`config.mk`:
```
export PLATFORM = asap7
export DESIGN_NAME = dcsk_frame_ctrl_flat
export DESIGN_NICKNAME = d
export VERILOG_FILES = /design/src/rtl/dcsk_frame_ctrl_if.sv /design/src/rtl/dcsk_frame_ctrl.sv /design/src/flat_wrapper.sv
export SDC_FILE = /design/constraint.sdc
export NUM_CORES = 1
export LEC_CHECK = 0
export ABC_AREA = 1
export BUFFER_PORTS_ARGS = -buffer_cell BUFx2_ASAP7_75t_R
export CORE_UTILIZATION = 30
export CORNER = BC
export CTS_CLUSTER_DIAMETER = 20
export DETAILED_ROUTE_END_ITERATION = 10
export RECOVER_POWER = 100
export SLEW_MARGIN = 5
export SYNTH_ARGS = -nofsm -noshare
export SYNTH_HDL_FRONTEND = slang
export SYNTH_SLANG_ARGS = --single-unit
```
`constraint.sdc`:
```
# times in ps, capacitances in fF
create_clock -name i_clk -period 252 [get_ports i_clk]
set_clock_uncertainty 5 [all_clocks]
set_input_delay 50.4 -clock i_clk [delete_from_list [all_inputs] [get_ports i_clk]]
set_output_delay 50.4 -clock i_clk [all_outputs]
set_load 2 [all_outputs]
```
`src/rtl/dcsk_frame_ctrl_if.sv`:
```
// Byte-source handshake into the DCSK frame sequencer: message byte, requested
// spreading factor and the valid/ready pair.
interface dcsk_frame_ctrl_if;
  logic [1:0] i_sf;
  logic [7:0] i_byte;
  logic       i_byte_valid;
  logic       o_byte_ready;

  modport master (output i_sf, output i_byte, output i_byte_valid, input  o_byte_ready);
  modport slave  (input  i_sf, input  i_byte, input  i_byte_valid, output o_byte_ready);
endinterface

```
`src/rtl/dcsk_frame_ctrl.sv`:
```
// DCSK transmit frame sequencer: serialises accepted bytes MSB first, one bit per
// frame, each frame being a reference half followed by a modulated half.
module dcsk_frame_ctrl (
  input  logic                     i_clk,
  input  logic                     i_arst_n,
  dcsk_frame_ctrl_if.slave         byte_bus,
  output logic [1:0]               o_sf,
  output logic                     o_msg_bit,
  output logic                     o_frame_half,
  output logic                     o_chip_valid,
  output logic                     o_frame_start,
  output logic                     o_byte_done
);

  localparam logic [1:0] SF4  = 2'b00;
  localparam logic [1:0] SF8  = 2'b01;
  localparam logic [1:0] SF16 = 2'b10;
  localparam logic [1:0] SF32 = 2'b11;

  typedef enum logic [1:0] {IDLE, REF, DATA} state_t;

  state_t     state;
  logic [3:0] chip_cnt;
  logic [2:0] bit_cnt;
  logic [7:0] sh;
  logic [1:0] sf_q;
  logic [3:0] h_last;
  logic       last_chip;
  logic       byte_end;
  logic       accept;

  // Last chip index of a half, H-1, for the latched spreading factor.
  always_comb begin
    h_last = 4'd1;
    case (sf_q)
      SF4:     h_last = 4'd1;
      SF8:     h_last = 4'd3;
      SF16:    h_last = 4'd7;
      SF32:    h_last = 4'd15;
      default: h_last = 4'd1;
    endcase
  end

  assign last_chip = (chip_cnt == h_last);
  assign byte_end  = (state == DATA) && last_chip && (bit_cnt == 3'd7);

  // Ready depends only on registered state, never on i_byte_valid.
  assign byte_bus.o_byte_ready = (state == IDLE) || byte_end;
  assign accept                = byte_bus.i_byte_valid && byte_bus.o_byte_ready;

  always_ff @(posedge i_clk or negedge i_arst_n) begin
    if (!i_arst_n) begin
      state    <= IDLE;
      chip_cnt <= '0;
      bit_cnt  <= '0;
      sh       <= '0;
      sf_q     <= SF4;
    end else begin
      case (state)
        IDLE: begin
          if (accept) begin
            sh       <= byte_bus.i_byte;
            sf_q     <= byte_bus.i_sf;
            bit_cnt  <= '0;
            chip_cnt <= '0;
            state    <= REF;
          end
        end
        REF: begin
          if (last_chip) begin
            chip_cnt <= '0;
            state    <= DATA;
          end else begin
            chip_cnt <= chip_cnt + 4'd1;
          end
        end
        DATA: begin
          if (!last_chip) begin
            chip_cnt <= chip_cnt + 4'd1;
          end else if (bit_cnt != 3'd7) begin
            chip_cnt <= '0;
            bit_cnt  <= bit_cnt + 3'd1;
            sh       <= {sh[6:0], 1'b0};
            state    <= REF;
          end else if (accept) begin
            // Back-to-back byte: reload on the last chip so no idle gap appears.
            sh       <= byte_bus.i_byte;
            sf_q     <= byte_bus.i_sf;
            bit_cnt  <= '0;
            chip_cnt <= '0;
            state    <= REF;
          end else begin
            chip_cnt <= '0;
            state    <= IDLE;
          end
        end
        default: state <= IDLE;
      endcase
    end
  end

  assign o_sf          = sf_q;
  assign o_msg_bit     = sh[7];
  assign o_frame_half  = (state == DATA);
  assign o_chip_valid  = (state != IDLE);
  assign o_frame_start = (state == REF) && (chip_cnt == 4'd0);
  assign o_byte_done   = byte_end;

endmodule

```
`src/flat_wrapper.sv`:
```
// flat-port wrapper written by rule: the top's interface ports become plain ports
module dcsk_frame_ctrl_flat 
  (i_clk, i_arst_n, o_sf, o_msg_bit, o_frame_half, o_chip_valid, o_frame_start, o_byte_done, byte_bus_i_sf, byte_bus_i_byte, byte_bus_i_byte_valid, byte_bus_o_byte_ready);
  dcsk_frame_ctrl_if byte_bus_i ();
  input  logic i_clk;
  input  logic i_arst_n;
  output logic [1:0] o_sf;
  output logic o_msg_bit;
  output logic o_frame_half;
  output logic o_chip_valid;
  output logic o_frame_start;
  output logic o_byte_done;
  input wire logic [$bits(byte_bus_i.i_sf)-1:0] byte_bus_i_sf;
  input wire logic [$bits(byte_bus_i.i_byte)-1:0] byte_bus_i_byte;
  input wire logic [$bits(byte_bus_i.i_byte_valid)-1:0] byte_bus_i_byte_valid;
  output wire logic [$bits(byte_bus_i.o_byte_ready)-1:0] byte_bus_o_byte_ready;
  assign byte_bus_i.i_sf = byte_bus_i_sf;
  assign byte_bus_i.i_byte = byte_bus_i_byte;
  assign byte_bus_i.i_byte_valid = byte_bus_i_byte_valid;
  assign byte_bus_o_byte_ready = byte_bus_i.o_byte_ready;
  dcsk_frame_ctrl u_core (.i_clk(i_clk), .i_arst_n(i_arst_n), .byte_bus(byte_bus_i), .o_sf(o_sf), .o_msg_bit(o_msg_bit), .o_frame_half(o_frame_half), .o_chip_valid(o_chip_valid), .o_frame_start(o_frame_start), .o_byte_done(o_byte_done));
endmodule
```
`asap7_excerpts/config.mk`:
```
# From asap7/config.mk (excerpt)
# The design's config.mk overrides what is set with ?=.
export DONT_USE_CELLS          = *x1p*_ASAP7* *xp*_ASAP7*
export DONT_USE_CELLS          += SDF* ICG*
export MIN_ROUTING_LAYER       ?= M2
export MIN_CLK_ROUTING_LAYER   ?= M4
export MAX_ROUTING_LAYER       ?= M7
```
`asap7_excerpts/tech.lef`:
```
# From asap7/lef/asap7_tech_1x_201209.lef (excerpt)
LAYER M2
  TYPE ROUTING ;
  DIRECTION HORIZONTAL ;
  WIDTH 0.018 ;
  PITCH 0.045 0.036 ;
END M2
LAYER M3
  TYPE ROUTING ;
  DIRECTION VERTICAL ;
  PITCH 0.036 ;
  WIDTH 0.018 ;
END M3
LAYER M4
  TYPE ROUTING ;
  DIRECTION HORIZONTAL ;
  PITCH 0.048 ;
  WIDTH 0.024 ;
END M4
LAYER M5
  TYPE ROUTING ;
  DIRECTION VERTICAL ;
  PITCH 0.048 ;
  WIDTH 0.024 ;
END M5
LAYER M6
  TYPE ROUTING ;
  DIRECTION HORIZONTAL ;
  PITCH 0.064 ;
  WIDTH 0.032 ;
END M6
LAYER M7
  TYPE ROUTING ;
  DIRECTION VERTICAL ;
  PITCH 0.064 ;
  WIDTH 0.032 ;
  TYPE ROUTING ;
  DIRECTION VERTICAL ;
END M7
# From asap7/lef/asap7sc7p5t_28_R_1x_220121a.lef (excerpt)
SITE asap7sc7p5t
  CLASS CORE ;
  SIZE 0.054 BY 0.270 ;
END asap7sc7p5t
```
`asap7_excerpts/setRC.tcl`:
```
# From asap7/setRC.tcl (excerpt)
# kohm/um and fF/um, for estimates until the routed wires are extracted.
set_layer_rc -layer M2 -resistance 4.62311E-02 -capacitance 1.84542E-01
set_layer_rc -layer M3 -resistance 3.63251E-02 -capacitance 1.53955E-01
set_layer_rc -layer M4 -resistance 2.03083E-02 -capacitance 1.89434E-01
set_layer_rc -layer M5 -resistance 1.93005E-02 -capacitance 1.71593E-01
set_layer_rc -layer M6 -resistance 1.18619E-02 -capacitance 1.76146E-01
set_layer_rc -layer M7 -resistance 1.25311E-02 -capacitance 1.47030E-01
set_wire_rc -signal -resistance 3.23151E-02 -capacitance 1.73323E-01
set_wire_rc -clock -resistance 5.13971E-02 -capacitance 1.44549E-01
```
`asap7_excerpts/cells.lib`:
```
/* An excerpt, not the whole library; the values are those that the flow read. Cells: for some kinds
   of gate, the type with the most total area after synthesis of the first run. Some cells of the
   worst setup path after layout of the first run are included. Delay tables are given for some arcs
   of that path, cut to the rows and columns near its slews and loads. Of an arc's conditions, only
   those that set its delay on the path are kept. The other tables are samples, cut to their first
   index points. All files have the units and conditions of the first. Everything else is left out.
   */
/* asap7/lib/NLDM/asap7sc7p5t_AO_RVT_FF_nldm_211120.lib.gz */
library (asap7sc7p5t_AO_RVT_FF_nldm_211120) {
  delay_model : table_lookup;
  capacitive_load_unit (1,ff);
  leakage_power_unit : "1pW";
  time_unit : "1ps";
  voltage_unit : "1V";
  nom_temperature : 0;
  nom_voltage : 0.77;
  operating_conditions (PVT_0P77V_0C) {
    process : 1;
    temperature : 0;
    voltage : 0.77;
  }
  lu_table_template (delay_template_7x7_x1) {
    variable_1 : input_net_transition;
    variable_2 : total_output_net_capacitance;
  }
  cell (AOI21x1_ASAP7_75t_R) {
    area : 0.11664;
    leakage_power () {
      value : 80.7926;
    }
    pin (Y) {
      direction : output;
      function : "(!A1 * !B) + (!A2 * !B)";
      max_capacitance : 23.04;
      timing () {
        related_pin : "B";
        timing_sense : negative_unate;
        timing_type : combinational;
        when : "(A1 * !A2)";
        cell_rise (delay_template_7x7_x1) {
          index_1 ("5, 10, 20");
          index_2 ("1.44, 2.88, 5.76");
          values ( \
            "9.47029, 13.229, 20.5693", \
            "10.9626, 14.6989, 22.0752", \
            "13.8547, 17.8818, 25.2913" \
          );
        }
      }
    }
    pin (A1) {
      direction : input;
      capacitance : 1.23979;
    }
    pin (A2) {
      direction : input;
      capacitance : 1.08977;
    }
    pin (B) {
      direction : input;
      capacitance : 1.24162;
    }
  }
}
/* asap7/lib/NLDM/asap7sc7p5t_INVBUF_RVT_FF_nldm_220122.lib.gz */
library (asap7sc7p5t_INVBUF_RVT_FF_nldm_211120) {
  lu_table_template (delay_template_7x7_x1) {
    variable_1 : input_net_transition;
    variable_2 : total_output_net_capacitance;
  }
  cell (BUFx3_ASAP7_75t_R) {
    area : 0.08748;
    pin (Y) {
      direction : output;
      function : "A";
      max_capacitance : 92.16;
      timing () {
        related_pin : "A";
        timing_sense : positive_unate;
        timing_type : combinational;
        cell_fall (delay_template_7x7_x1) {
          index_1 ("5, 10, 20");
          index_2 ("1.44, 2.88, 5.76, 11.52");
          values ( \
            "12.1753, 13.7857, 16.5021, 21.2998", \
            "13.7892, 15.4008, 18.1104, 22.91", \
            "16.8735, 18.4813, 21.196, 26.0084" \
          );
        }
      }
    }
    pin (A) {
      direction : input;
      capacitance : 0.693513;
    }
  }
  cell (INVx2_ASAP7_75t_R) {
    area : 0.05832;
    pin (Y) {
      direction : output;
      function : "!A";
      max_capacitance : 92.16;
      timing () {
        related_pin : "A";
        timing_sense : negative_unate;
        timing_type : combinational;
        cell_rise (delay_template_7x7_x1) {
          index_1 ("20, 40");
          index_2 ("5.76, 11.52");
          values ( \
            "15.8389, 23.4689", \
            "21.1601, 30.3434" \
          );
        }
      }
    }
    pin (A) {
      direction : input;
      capacitance : 1.32045;
    }
  }
}
/* asap7/lib/NLDM/asap7sc7p5t_OA_RVT_FF_nldm_211120.lib.gz */
library (asap7sc7p5t_OA_RVT_FF_nldm_211120) {
  lu_table_template (delay_template_7x7_x1) {
    variable_1 : input_net_transition;
    variable_2 : total_output_net_capacitance;
  }
  cell (OAI21x1_ASAP7_75t_R) {
    area : 0.11664;
    leakage_power () {
      value : 91.5746;
    }
    pin (Y) {
      direction : output;
      function : "(!A1 * !A2) + (!B)";
      max_capacitance : 46.08;
      timing () {
        related_pin : "A2";
        timing_sense : negative_unate;
        timing_type : combinational;
        cell_rise (delay_template_7x7_x1) {
          index_1 ("5, 10, 20, 40");
          index_2 ("0.72, 1.44, 2.88");
          values ( \
            "7.62249, 9.5004, 13.1941", \
            "8.79694, 10.7015, 14.4116", \
            "10.6223, 12.7978, 16.8088", \
            "13.2696, 15.9262, 20.5735" \
          );
        }
      }
    }
    pin (A1) {
      direction : input;
      capacitance : 1.23921;
    }
    pin (A2) {
      direction : input;
      capacitance : 1.07892;
    }
    pin (B) {
      direction : input;
      capacitance : 1.37889;
    }
  }
}
/* asap7/lib/NLDM/asap7sc7p5t_SIMPLE_RVT_FF_nldm_211120.lib.gz */
library (asap7sc7p5t_SIMPLE_RVT_FF_nldm_250407) {
  lu_table_template (delay_template_7x7) {
    variable_1 : input_net_transition;
    variable_2 : total_output_net_capacitance;
  }
  cell (XOR2x1_ASAP7_75t_R) {
    area : 0.17496;
    pin (Y) {
      direction : output;
      function : "(A * !B) + (!A * B)";
      max_capacitance : 46.08;
      timing () {
        related_pin : "A";
        timing_sense : positive_unate;
        timing_type : combinational;
        when : "!B";
        cell_fall (delay_template_7x7) {
          index_1 ("10, 20, 40");
          index_2 ("0.72, 1.44");
          values ( \
            "17.2522, 18.6806", \
            "19.4802, 20.9008", \
            "22.9489, 24.433" \
          );
        }
      }
    }
    pin (A) {
      direction : input;
      capacitance : 1.70045;
    }
    pin (B) {
      direction : input;
      capacitance : 1.69692;
    }
  }
}
/* asap7/lib/NLDM/asap7sc7p5t_SEQ_RVT_FF_nldm_220123.lib */
library (asap7sc7p5t_SEQ_RVT_FF_nldm_220123) {
  power_lut_template (passive_power_template_7x1) {
    variable_1 : input_transition_time;
  }
  cell (DFFASRHQNx1_ASAP7_75t_R) {
    area : 0.37908;
    leakage_power () {
      value : 190.671;
    }
    pin (QN) {
      direction : output;
      function : "IQN";
      max_capacitance : 46.08;
    }
    pin (CLK) {
      direction : input;
      capacitance : 0.503152;
      internal_power () {
        when : "(!D * !RESETN * !SETN * !QN)";
        rise_power (passive_power_template_7x1) {
          index_1 ("5, 10");
          values ( \
            "0.3345, 0.32966" \
          );
        }
      }
    }
    pin (D) {
      direction : input;
      capacitance : 0.623429;
    }
    pin (RESETN) {
      direction : input;
      capacitance : 0.802909;
    }
    pin (SETN) {
      direction : input;
      capacitance : 1.16446;
    }
    ff (IQN,IQNN) {
      clear : "!SETN";
      clocked_on : "CLK";
      next_state : "!D";
      preset : "!RESETN";
    }
  }
}
```
* Use of the excerpt's cells after synthesis of the first run
** Instances and area
- DFFASRHQNx1 :: number 19, area of all instances 7.203 um^2
- AOI21x1 :: number 15, area of all instances 1.750 um^2
- OAI21x1 :: number 13, area of all instances 1.516 um^2
- XOR2x1 :: number 1, area of all instances 0.175 um^2
- BUFx3 :: number 1, area of all instances 0.087 um^2
- INVx2 :: number 1, area of all instances 0.058 um^2
- types not in the excerpt (19) :: number 82, area of all instances 7.246 um^2
- total :: number 132, area of all instances 18.035 um^2

* Worst setup path after layout of the first run, arc by arc
Loads are pin plus wire capacitance. Wire resistance can move a delay away from a plain table lookup.
** Start of the path
- Kind :: reg2reg
- Clock arrival at the launching flip-flop :: 33.5 ps
** Arc by arc
- DFFASRHQNx1 :: pins CLK -> QN, transitions rise -> fall, wire delay to the input 0.0 ps, input slew 24.9 ps, fanout 2, output load 1.46 fF, arc delay 45.8 ps
- BUFx3 :: pins A -> Y, transitions fall -> fall, wire delay to the input 0.1 ps, input slew 19.2 ps, fanout 3, output load 4.44 fF, arc delay 19.4 ps
- XOR2x1 :: pins A -> Y, transitions fall -> fall, wire delay to the input 0.6 ps, input slew 11.7 ps, fanout 1, output load 1.43 fF, arc delay 19.0 ps
- AOI21x1 :: pins B -> Y, transitions fall -> rise, wire delay to the input 0.1 ps, input slew 17.5 ps, fanout 1, output load 2.28 fF, arc delay 15.4 ps
- NAND2x2 :: pins B -> Y, transitions rise -> fall, wire delay to the input 0.2 ps, input slew 20.2 ps, fanout 9, output load 8.25 fF, arc delay 16.1 ps
- OAI21x1 :: pins A1 -> Y, transitions fall -> rise, wire delay to the input 1.8 ps, input slew 25.5 ps, fanout 2, output load 1.71 fF, arc delay 15.9 ps
- BUFx3 :: pins A -> Y, transitions rise -> rise, wire delay to the input 0.1 ps, input slew 19.4 ps, fanout 6, output load 6.99 fF, arc delay 21.1 ps
- NAND2x1 :: pins B -> Y, transitions rise -> fall, wire delay to the input 0.5 ps, input slew 17.8 ps, fanout 5, output load 6.17 fF, arc delay 19.9 ps
- INVx2 :: pins A -> Y, transitions fall -> rise, wire delay to the input 0.6 ps, input slew 33.4 ps, fanout 8, output load 10.06 fF, arc delay 25.4 ps
- AOI21x1 :: pins A2 -> Y, transitions rise -> fall, wire delay to the input 1.1 ps, input slew 38.0 ps, fanout 1, output load 1.26 fF, arc delay 11.5 ps
- OAI21x1 :: pins A2 -> Y, transitions fall -> rise, wire delay to the input 0.1 ps, input slew 14.4 ps, fanout 1, output load 0.76 fF, arc delay 9.7 ps
** End of the path
- Data arrival time :: 257.8 ps
- Data required time :: 267.9 ps
- Path slack :: 10.0 ps

==> results of run 1 <==
[worst max-delay path: cells and delay by family (launching register included)]
| kind | cells | cell delay [ps] |
|---|---|---|
| DFF | 1 | 46 |
| buffers and inverters | 3 | 66 |
| xor gates and xnor gates | 1 | 19 |
| and+or+nand+nor | 2 | 36 |
| AOI/OAI and AO/OA | 4 | 52 |
[power breakdown]
part,leakage [nW],internal [mW],switching [mW]
Clock,0.174,0.0213,0.0355
Sequential,2.07,0.168,0.0398
Combinational,8.22,0.157,0.216
Total,10.5,0.345,0.291
[logic make-up after synthesis]
kind of cell | Yosys count
other | 1
DFF | 19
buffers and inverters | 27
and+or+nand+nor | 41
AOI/OAI and AO/OA | 41
xor gates and xnor gates | 3
[Yosys cell counts, drive strengths merged]
cell type / number
AND2: 9
XOR2: 3
OR4: 1
OAI21: 13
INV: 23
NOR2: 8
AOI22: 2
BUF: 4
NAND2: 17
OR2: 1
OA21: 6
NAND3: 2
AO21: 4
AOI21: 15
AND5: 1
DFFASRHQN: 19
TIEHI: 1
AO32: 1
AND3: 2
[worst max-delay path by stage]
stage / start / end / slack [ps] / cells past startpoint
4_1_cts: u_core.o_sf[0] / o_byte_done / 1 / 6
6_report: u_core.o_sf[1] / u_core.sh[7] / 10 / 10
3_3_place_gp: u_core.o_sf[1] / u_core.sh[2] / 24 / 8
2_1_floorplan: u_core.o_sf[1] / u_core.sh[7] / 27 / 10
5_1_grt: u_core.o_sf[1] / u_core.sh[7] / 0.6 / 10
3_5_place_dp: u_core.o_sf[1] / u_core.sh[1] / 25 / 8
[timing repair]
item,in CTS,in global routing
setup buffers,3,0
pin swaps,1,1
hold buffers,0,0
endpoints found under the setup margin,2,1
[routing by layer]
metal | track usage | share of wire | vias to the layer above
M1 | - | - | 486
M2 | 0.0930 | 0.41 | 639
M3 | 0.0786 | 0.46 | 50
M4 | 0.0135 | 0.072 | 15
M5 | 0.0237 | 0.052 | 0
M6 | 0 | 0 | 0
M7 | 0 | 0 | -
[sequential cells by signal, summed over array words and instances, names as in the netlist]
name and count:
u_core.bit_cnt 3, u_core.chip_cnt 4, u_core.o_sf 2, u_core.sh 8, u_core.state 2
[area by class of cell]
cell class / instances / area, um^2
tie: 19 / 0.831
fill: 338 / 36.3
inverter: 23 / 1.02
sequential: 19 / 7.20
timing repair buffer: 25 / 1.92
tap: 56 / 1.63
clock buffer: 4 / 0.292
multi-input combinational: 85 / 9.14
[per-stage QoR]
step	util	cell area [um^2]	instances	setup WS (ps)
CTS	0.381	22.2	232	1.48
global placement	0.371	21.7	225	24.0
floorplan	-	18.8	150	27.1
global route	0.378	22.0	231	0.619
finish	0.378	22.0	231	10.0
detailed placement	0.371	21.7	225	24.8
==> results.md, run 1 <==
- The run finished with clean final reports.
- The DRC violation count after routing is 0.
- The residual overflow from global routing is 0.
- The flop and latch count out of synthesis is 19.
- The number of global-route vias before repair came to 1,191.
- The top cell type by total area after synthesis is DFFASRHQNx1_ASAP7_75t_R.
- For the worst setup path, the data required time is 268 ps.
- In the global route stage, overall resource usage came out at 0.0425.
- The clock transition time at the flip-flop clock pins of the worst setup and hold paths is 25 ps.
- The start of the worst register-to-register path is u_core.o_sf[1].
- The area growth from synthesis to layout is 22.2%.
- Traced cell by cell, the critical path runs through BUFx3 -> XOR2x1 -> AOI21x1 -> NAND2x2 -> OAI21x1 -> BUFx3 -> NAND2x1 -> INVx2 -> AOI21x1 -> OAI21x1.
- Of the total synthesized cell area, the portion taken by AND, OR, NAND and NOR gates is 0.226.
- The kind of end point of the critical path is a register.
- At the end of routability-driven placement, the weighted congestion stood at 0.519.
- The share of the cycle needed by the critical path after routing is 0.960.
- The number of pins with negative max-slew slack in the final report is 0.
- Of the total synthesized cell area, the portion taken by full adders, half adders and majority gates is 0.
- The worst setup path is launched from a register.
- The worst hold slack across all endpoints is 15.9 ps.
- The die is 9.75 um tall.
- The M2 layer wirelength in the final routing is 126 um.
- After detailed routing, the number of vias per cell comes to 5.15.
- After synthesis, the netlist uses 25 different library cells.
- During placement, the flow inserted port buffers numbering 20.
- Summed over all nets, the half-perimeter wirelength after detailed placement is 241 um.
- Setup repair after global routing left no endpoint under its margin.
- The count of boundary I/O pins is 21.
- VDD sags by at most 0.00407 V.
- The first-pass iteration count of the detailed router is 2.
- The total vias in the final route is 1,190.
- The net count of the finished layout is 189.
- The number of sinks handled by clock tree synthesis is 19.
- The fmax is 4.13 GHz.
- Data on the critical path arrives at its endpoint at 258 ps.
- The overall power of the completed layout is 637 uW.
- The overall die area is 95.1 um^2.
- The routed design has 305 um of wire.
- In this run the power density over the cells is 28,900 nW/um^2.
- The share of the synthesized area in compound gates (AO/OA/AOI/OAI) is 0.257.
- The setup check on the worst reg-to-reg path leaves a slack of 10 ps.
- The clock tree root driver cell is BUFx2_ASAP7_75t_R.
- The logic depth of the worst register-to-register path is 10.
- The average wire per standard cell is 1.32 um.
- The sequential share of the synthesized area is 0.399.
- The worst hold path belongs to the class in2async.
- The placeable core area is 58.4 um^2.
- The antenna diode instance count is 0.
- The insertion delay of the later-clocked pin in the worst-skew pair is 34 ps.
- The combined area of all synthesized cells is 18.0 um^2.
- After synthesis, the cell types taking the most area are DFFASRHQNx1_ASAP7_75t_R 40%, AOI21x1_ASAP7_75t_R 9.7%, OAI21x1_ASAP7_75t_R 8.4%.
- Subtracting the final worst setup slack from the clock period gives 242 ps.
- TritonCTS built the clock tree.
- The share of synthesized area in the top cell type comes to 0.399.
- The standard cell with the maximum stage delay on the critical path is DFFASRHQNx1_ASAP7_75t_R.
- The number of buffers inserted during clock tree synthesis is 3.
- The routed design uses 140 um of M3 wire.
- The detailed router finished its first iteration with 14 violations.
- The leakage power summed over all cells is 10.5 nW.
- The maximum clock path buffer count is 2.
- The maximum number of pins on one net before global-route repair is 20.
- Of the cells placed in the final design, the portion with a size suffix greater than 1 is 0.297.
- In the layout the commonest cells are 26 x BUFx2_ASAP7_75t_R, 22 x INVx1_ASAP7_75t_R, 19 x DFFASRHQNx1_ASAP7_75t_R, 19 x TIEHIx1_ASAP7_75t_R, 15 x AOI21x1_ASAP7_75t_R.
- The tool flagged a number of max-cap violations equal to 0.
- The commonest non-fill, non-tap cell in the layout is BUFx2_ASAP7_75t_R.
- The cell count after synthesis came out at 132.
- After synthesis, the mean cell area works out to 0.137 um^2.
- In this run the critical register-to-register path is captured at u_core.sh[7].
- The count of antenna-violating nets left after detailed routing is 0.
- For this run, the number of Yosys warnings is 1.
- The maximum level of the CTS H-tree is 1.
- The die width is 9.75 um.
- The first global-routing pass estimated 518 um of wire.
- The dominant combinational cell family by area after synthesis is compound AO/OA/AOI/OAI gates.
- In this run the worst path has a maximum fanout of 9.
- Post-CTS repair changed the size of 0 cells.
- The worst stage delay on the critical path is 46 ps.
- The row count is 28.
- The normalized max-slew margin is 0.806.
- The count of endpoints failing setup in the final report is 0.
- The hold violation total from the final report is 0.
- The initial core utilization is 0.309.
- The worst setup path is of the reg2reg kind.
- The post-route setup TNS is 0 ps.
- The worst-margin pin slew is 62.2 ps.
- In the detailed route, the total length drawn on M4 is 22 um.
- Of the total synthesized cell area, the portion taken by XOR and XNOR cells is 0.0275.
(Power assumes the default switching activity.)
==> run 2: changes to the inputs <==
Settings changed: ABC_AREA 1 to not set.
Clock period 252 ps to 220 ps, I/O delays scaled along.
==> run 2 against run 1 <==
Effect of this change:
- the flow now finishes with violations (setup timing)
- critical path depth is 4 lower
- synthesized cell count shrank 9.8%
- sequential share of layout area is 1.9 points lower
- sequential power is 24% higher
- flip-flop and latch count did not move
- wire length grew 8.9%
- area after synthesis fell by 4.1%
- register-to-register slack got worse by 30 ps
==> results.md, run 2 <==
- After detailed routing, the average wire length per cell comes to 1.44 um.
- The die is 9.59 um tall.
- The cell sitting at the root of the clock tree is a BUFx2_ASAP7_75t_R.
- The fraction of registers with async set or reset after synthesis is 1.00.
- The number of unique standard cell types used by synthesis is 30.
- Measured against its own limit, the worst slew margin works out to 0.810.
- The part of the power in the clock network is 0.103.
- Data on the critical path arrives at its endpoint at 207 ps.
- The library cell used most frequently in the layout, excluding fill and tap cells, is BUFx2_ASAP7_75t_R.
- The maximum number of pins on one net before global-route repair is 20.
- The element type at the critical path start is a register.
- The number of pins with negative max-slew slack in the final report is 0.
- The leakage power summed over all cells is 12.9 nW.
- The final reports fail on setup timing.
- CTS saw 19 sinks.
- The die is 9.59 um wide.
- Power spread over the standard cell area amounts to 38,400 nW/um^2.
- The tool flagged a number of max-cap violations equal to 0.
- Buffers inserted during clock tree synthesis total 3.
- The routed length on M3 is 175 um.
- In this run the worst hold path is classified as in2async.
- The clock transition time at the flip-flop clock pins of the worst setup and hold paths is 26 ps.
- The count of antenna-violating nets left after detailed routing is 0.
- Internal power comes to 564 uW.
- Dividing the final minimum period by the clock period gives 1.16.
- The M4 wirelength from detailed routing is 15 um.
- The switching share of power is 0.373.
- In this run the power spent charging and discharging nets is 336 uW.
- The final worst slack is -35.7 ps.
- The sequential share of the synthesized area is 0.417.
- In the layout the commonest cells are 22 x BUFx2_ASAP7_75t_R, 19 x BUFx3_ASAP7_75t_R, 19 x DFFASRHQNx1_ASAP7_75t_R, 19 x TIEHIx1_ASAP7_75t_R.
- The flow ran to the end, but the final reports show violations.
- The final layout contains routed wiring with a total length of 332 um.
- At the pin with the least slew margin, the transition time is 60.7 ps.
- Of the total power, combinational logic draws 0.612.
- In this run the core area contains 27 standard-cell rows.
- By count the netlist is led by 19 x DFFASRHQNx1_ASAP7_75t_R, 12 x INVx1_ASAP7_75t_R, 10 x OA21x2_ASAP7_75t_R, 9 x AND3x1_ASAP7_75t_R.
- The count of boundary I/O pins is 21.
- The maximum level of the CTS H-tree is 1.
- The M2 layer wirelength in the final routing is 123 um.
- The combined area of all synthesized cells is 17.3 um^2.
- The core region is 55.1 um^2.
- The first-pass iteration count of the detailed router is 3.
- The cell count after synthesis came out at 119.
- The layout cell share with drive strength beyond 1 is 0.463.
- The final weighted congestion in routability-driven placement is 0.523.
- The number of global-route vias before repair was 1,202.
- The hold violation total from the final report is 0.
- In this run the worst path has a maximum fanout of 5.
- The routed via count divided by cell count is 5.74.
- The count of synthesis-stage warnings from yosys is 1.
- 0 antenna diodes ended up in the layout.
- The all-layer global routing usage is 0.0456.
- The top cell type by total area after synthesis is DFFASRHQNx1_ASAP7_75t_R.
- In the routed design, unresolved DRC markers number 0.
- The number of hold buffers added after CTS was 0.
- The average cell area after synthesis is 0.145 um^2.
- Total power for the finished layout comes to 900 uW.
- In the post-synthesis netlist, the cell with the most instances is DFFASRHQNx1_ASAP7_75t_R.
- The final HPWL from detailed placement is 252 um.
- Setup violations remaining at the end of the flow were counted as 18.
- The residual overflow from global routing is 0.
- The register with the most flip-flops is u_core.sh.
- The most frequently used flop master after synthesis is DFFASRHQNx1_ASAP7_75t_R.
- The total vias in the final route is 1,326.
- Counting I/O delays and the setup requirement, the final critical path takes 256 ps.
- The share of total power dissipated in sequential elements is 0.285.
- The initial core utilization is 0.314.
- The critical path data required time is 171 ps.
- Setup repair after global routing could not meet its margin everywhere.
- STA classifies the critical path endpoint as an output port.
- The start-to-end type of the worst setup path is reg2out.
- Timing would allow up to 3.91 GHz.
- The area growth from synthesis to layout is 35.5%.
- Synthesis inferred 19 register bits.
- The net count of the finished layout is 191.
- Clock latency on the worst-skew pair, taken at its later pin, is 35 ps.
- The worst-case IR drop observed on VDD is 0.00668 V.
- For this block, the initial DRC count from the detailed router was 32.
- The largest registers in the layout are u_core.sh: 8 flops, u_core.chip_cnt: 4 flops, u_core.bit_cnt: 3 flops.
- The tightest hold path in the finished design has a slack of 8.54 ps.
- The TritonCTS clock tree is built.
- The global-route wire length before repair is 531 um.
- The overall die area is 92.0 um^2.
- The register with the most flip-flops in the layout has 8 of them.
- Counting along the longest clock path gives a buffer depth of 2.
- After synthesis, the cell types taking the most area are DFFASRHQNx1_ASAP7_75t_R 42%, AOI22x1_ASAP7_75t_R 5.9%, OA21x2_ASAP7_75t_R 5.9%.
- The count of buffers from port buffering is 20.
- The area share of the largest cell type after synthesis is 0.417.
-- run 2: cell types whose count changed after synthesis, sizes merged, moves of 7 or more --
cell / before / now
INV: 23 / 12
AND3: 2 / 9
OAI21: 13 / 4
NAND2: 17 / 5
AOI21: 15 / 5
-- run 2: what timing repair did --
item / 4_1_cts / 5_1_grt
pin swaps: 7 / 5
setup buffers: 5 / 7
resized for setup: 5 / 7
hold endpoints to repair: 0 / 0
endpoints found under the setup margin: 13 / 18
-- run 2: per-layer routing --
layer,vias to the layer above,track usage,part of all wire
M7,-,0,0
M6,0,0,0
M5,0,0.0257,0.051
M4,19,0.00593,0.045
M3,75,0.0965,0.53
M2,721,0.0938,0.37
M1,511,-,-
-- run 2: layout make-up --
class,instances,area [um^2]
clock buffers,4,0.452
fillers,284,31.7
inverters,12,0.554
multi-input cells,79,8.89
flip-flops and latches,19,7.20
well taps,54,1.57
tie cells,19,0.831
repair buffers,44,3.92
-- run 2: worst paths after layout --
kind / from / cells past startpoint / slack (ps) / to
hold / removal: i_arst_n / 1 / 9 / u_core.chip_cnt[1]
setup / recovery: u_core.chip_cnt[1] / 6 / -36 / byte_bus_o_byte_ready
max in group asynchronous: i_arst_n / 1 / 188 / u_core.sh[2]
min in group i_clk: byte_bus_i_byte[0] / 2 / 16 / u_core.sh[0]
setup reg to reg: u_core.chip_cnt[1] / 10 / -20 / u_core.sh[6]
hold reg to reg: u_core.bit_cnt[2] / 1 / 39 / u_core.bit_cnt[2]
-- run 2: through the flow --
stage | cell area, um^2 | cells | util | worst slack [ps] | TNS [ps]
after global routing | 23.4 | 231 | 0.425 | -42.3 | -356
final | 23.4 | 231 | 0.425 | -35.7 | -259
after global placement | 21.4 | 215 | 0.389 | -4.21 | -27.1
after CTS | 22.6 | 224 | 0.409 | -36.2 | -131
after detailed placement | 21.4 | 215 | 0.389 | -5.97 | -36.0
after floorplan | 18.2 | 137 | - | -4.38 | -4.38
-- run 2: power groups by stage --
stage                     combinational (mW)  clock (mW)  sequential [mW]
after global routing                   0.575      0.0960            0.261
after global placement                 0.450           0            0.262
after floorplan                        0.386           0            0.249
after CTS                              0.500      0.0931            0.256
after detailed placement               0.454           0            0.263
final                                  0.551      0.0926            0.257
-- run 2: worst max-delay path: stages (launching register included) --
cell                     delay [ps]
DFFASRHQNx1_ASAP7_75t_R          58
INVx1_ASAP7_75t_R                14
AND5x1_ASAP7_75t_R               30
OA31x2_ASAP7_75t_R               23
AND3x4_ASAP7_75t_R               20
OR2x2_ASAP7_75t_R                13
BUFx3_ASAP7_75t_R                13
-- run 2: cell families (layout without fill, tap and decap cells) --
group / count (synthesis) / after routing / synth area share
simple gates: 37 / 37 / 0.206
flops: 19 / 19 / 0.417
xor+xnor: 3 / 3 / 0.0278
compound gates: 39 / 39 / 0.266
other cells: 1 / 19 / 0.00253
buf+inv: 20 / 60 / 0.0818
==> run 3: changes to the inputs <==
Settings changed: CORE_UTILIZATION 30 to 51, PLACE_DENSITY set to 0.77.
==> run 3 against run 2 <==
Effect of this change:
- flip-flop and latch count did not move
- worst hold slack worse by 1.7 ps
- final cell count decreased by 5.6%
- clock power fell by 27%
- sequential share of layout area up 0.99 points
- first-iteration DRC count shrank 16%
- count of clock-buffer cells in the layout down 1
- the run still ends with setup timing unresolved
- critical endpoint unchanged
==> results.md, run 3 (same netlist as run 2, synthesis figures left out) <==
- For this run, the post-layout net count is 190.
- 0 antenna diodes ended up in the layout.
- The commonest non-fill, non-tap cell in the layout is BUFx2_ASAP7_75t_R.
- The final HPWL from detailed placement is 237 um.
- The register with the most flip-flops in the layout has 8 of them.
- The most critical setup path has its startpoint at u_core.chip_cnt[1].
- In this run the number of H-tree levels came out at 1.
- The floorplan step defined a core boundary enclosing 32.8 um^2.
- The die is 7.82 um wide.
- The leakage power summed over all cells is 12.5 nW.
- Including well taps, the total number of placed cells is 201.
- The final core area utilization is 0.693.
- Adding up every negative setup slack in the final design gives -129 ps.
- The clock tree root driver cell is BUFx2_ASAP7_75t_R.
- After detailed routing, the average wire length per cell comes to 1.55 um.
- The layout cell share with drive strength beyond 1 is 0.449.
- The min-delay analysis places its worst path in the category in2async.
- The final standard cell count with taps included and fillers excluded is 218.
- The share of total power dissipated in the clock network is 0.079.
- The DRC violation count after routing is 0.
- Entering global routing, the biggest net connects 20 pins.
- The count of buffers from port buffering is 20.
- From bottom edge to top edge, the die measures 7.82 um.
- The clock transition time at the flip-flop clock pins of the worst setup and hold paths is 27 ps.
- Setup violations remaining at the end of the flow were counted as 14.
- The hold violation total from the final report is 0.
- The count of boundary I/O pins is 21.
- The total overflow left after global routing is 0.
- The placed cell area is 21.0 um^2.
- The M4 wirelength from detailed routing is 30 um.
- The startpoint identified for the worst register-to-register timing path is u_core.chip_cnt[1].
- The first global-routing pass estimated 523 um of wire.
- The first-pass iteration count of the detailed router is 4.
- Once detail routing completed, the nets flagged for antenna violations numbered 0.
- The number of DRC markers after the initial detailed-route iteration is 27.
- The routed length on M3 is 171 um.
- The portion of total power attributed to combinational logic is 0.619.
- Data on the critical path is required at its endpoint by 171 ps.
- The final reports fail on setup timing.
- In the final layout, the registers with the most flip-flops are u_core.sh: 8 flops, u_core.chip_cnt: 4 flops, u_core.bit_cnt: 3 flops.
- Dividing the final minimum period by the clock period gives 1.16.
- The run finished, with violations left.
- The final worst slack is -35.3 ps.
- The M2 layer wirelength in the final routing is 122 um.
- The overall power of the completed layout is 854 uW.
- The start-to-end type of the worst setup path is reg2out.
- The maximum fanout count along the critical path is 5.
- The all-layer global routing usage is 0.0675.
- The hold buffer count at CTS is 0.
- Routability-driven placement finished with a final weighted congestion of 0.487.
- The maximum clock path buffer count is 2.
- The number of sinks handled by clock tree synthesis is 19.
- The routed via count divided by cell count is 6.01.
- Based on the critical path, the design can be clocked at up to 3.92 GHz.
- The internal power of the cells totals 516 uW.
- The number of buffers inserted during clock tree synthesis is 3.
- The switching share of power is 0.396.
- The post-placement worst setup slack is 5.10 ps.
- The finished cells cover 22.7 um^2.
- The register-to-register setup slack is -8 ps.
- The data arrival at the endpoint of the critical path is 206 ps.
- The worst register-to-register path ends at u_core.sh[7].
- The register with the most flip-flops is u_core.sh.
- STA classifies the critical path startpoint as a register.
- The number of global-route vias before repair is 1,239.
- The overall die area is 61.2 um^2.
- The initialized floorplan defines 21 standard-cell rows.
- The share of total power dissipated in sequential elements is 0.302.
- The logic depth of the worst register-to-register path is 9.
- The kind of end point of the critical path is an output port.
- For this configuration, the core starts out at a cell density of 0.528.
- The number of pins with negative max-slew slack in the final report came to 0.
- The final layout contains routed wiring with a total length of 337 um.
- The worst ir drop on vdd is 0.0243 V.
- For this design the total switching power over the nets is 338 uW.
- From synthesis to final layout, the design area changed by 31.3%.
- The insertion delay of the later-clocked pin in the worst-skew pair is 35 ps.
- The TritonCTS clock tree is built.
- The normalized max-slew margin is 0.802.
- The library cells used most frequently in the layout, excluding fill and tap cells, are 22 x BUFx2_ASAP7_75t_R, 19 x BUFx3_ASAP7_75t_R, 19 x DFFASRHQNx1_ASAP7_75t_R, 19 x TIEHIx1_ASAP7_75t_R.
- The total vias in the final route is 1,311.
- Setup repair after global routing could not meet its margin everywhere.
- The max-capacitance violation count is 0.
- The time the worst path needs with I/O delays and setup is 255 ps.
- Final hold analysis gives a worst-case slack of 6.84 ps.
- The worst-margin pin slew is 63.5 ps.
- The power density over cell area is 37,600 nW/um^2.
[run 3: cell type report]
class | count | area (um^2)
Clock buffer | 3 | 0.219
Clock inverter | 1 | 0.0875
Fill cell | 180 | 10.1
Inverter | 12 | 0.554
Multi-Input combinational cell | 79 | 8.81
Sequential cell | 19 | 7.20
Tap cell | 42 | 1.22
Tie cell | 19 | 0.831
Timing Repair Buffer | 43 | 3.78
[run 3: worst max-delay path, cell delays in order (launching register included)]
cell,delay [ps]
DFFASRHQNx1_ASAP7_75t_R,57
INVx1_ASAP7_75t_R,14
AND5x1_ASAP7_75t_R,29
OA31x2_ASAP7_75t_R,23
AND3x4_ASAP7_75t_R,21
OR2x2_ASAP7_75t_R,13
BUFx3_ASAP7_75t_R,13
[run 3: worst max path at each step]
stage / to / cells past startpoint
floorplan: byte_bus_o_byte_ready / 7
global placement: u_core.sh[1] / 8
detailed placement: byte_bus_o_byte_ready / 6
CTS: byte_bus_o_byte_ready / 6
global route: byte_bus_o_byte_ready / 6
finish: byte_bus_o_byte_ready / 6
[run 3: power by group through the flow]
stage                     registers (mW)  clock network, mW  logic (mW)
after floorplan                    0.249                  0       0.386
after global placement             0.263                  0       0.436
after detailed placement           0.265                  0       0.442
after CTS                          0.257             0.0690       0.455
after global routing               0.261             0.0733       0.550
final                              0.258             0.0677       0.529
[run 3: timing repair]
action                                  CTS  global route
resized for setup                         1             8
setup buffers                             1            11
endpoints found under the hold margin     0             0
pin swaps                                 1             6
endpoints found under the setup margin    3            10
gates cloned                              0             2
[run 3: layer usage]
| layer | GRT usage | vias to the layer above | share of wire |
|---|---|---|---|
| M3 | 0.143 | 73 | 0.51 |
| M7 | 0 | - | 0 |
| M4 | 0.0194 | 16 | 0.089 |
| M2 | 0.143 | 713 | 0.36 |
| M1 | - | 509 | - |
| M5 | 0.0252 | 0 | 0.039 |
| M6 | 0 | 0 | 0 |
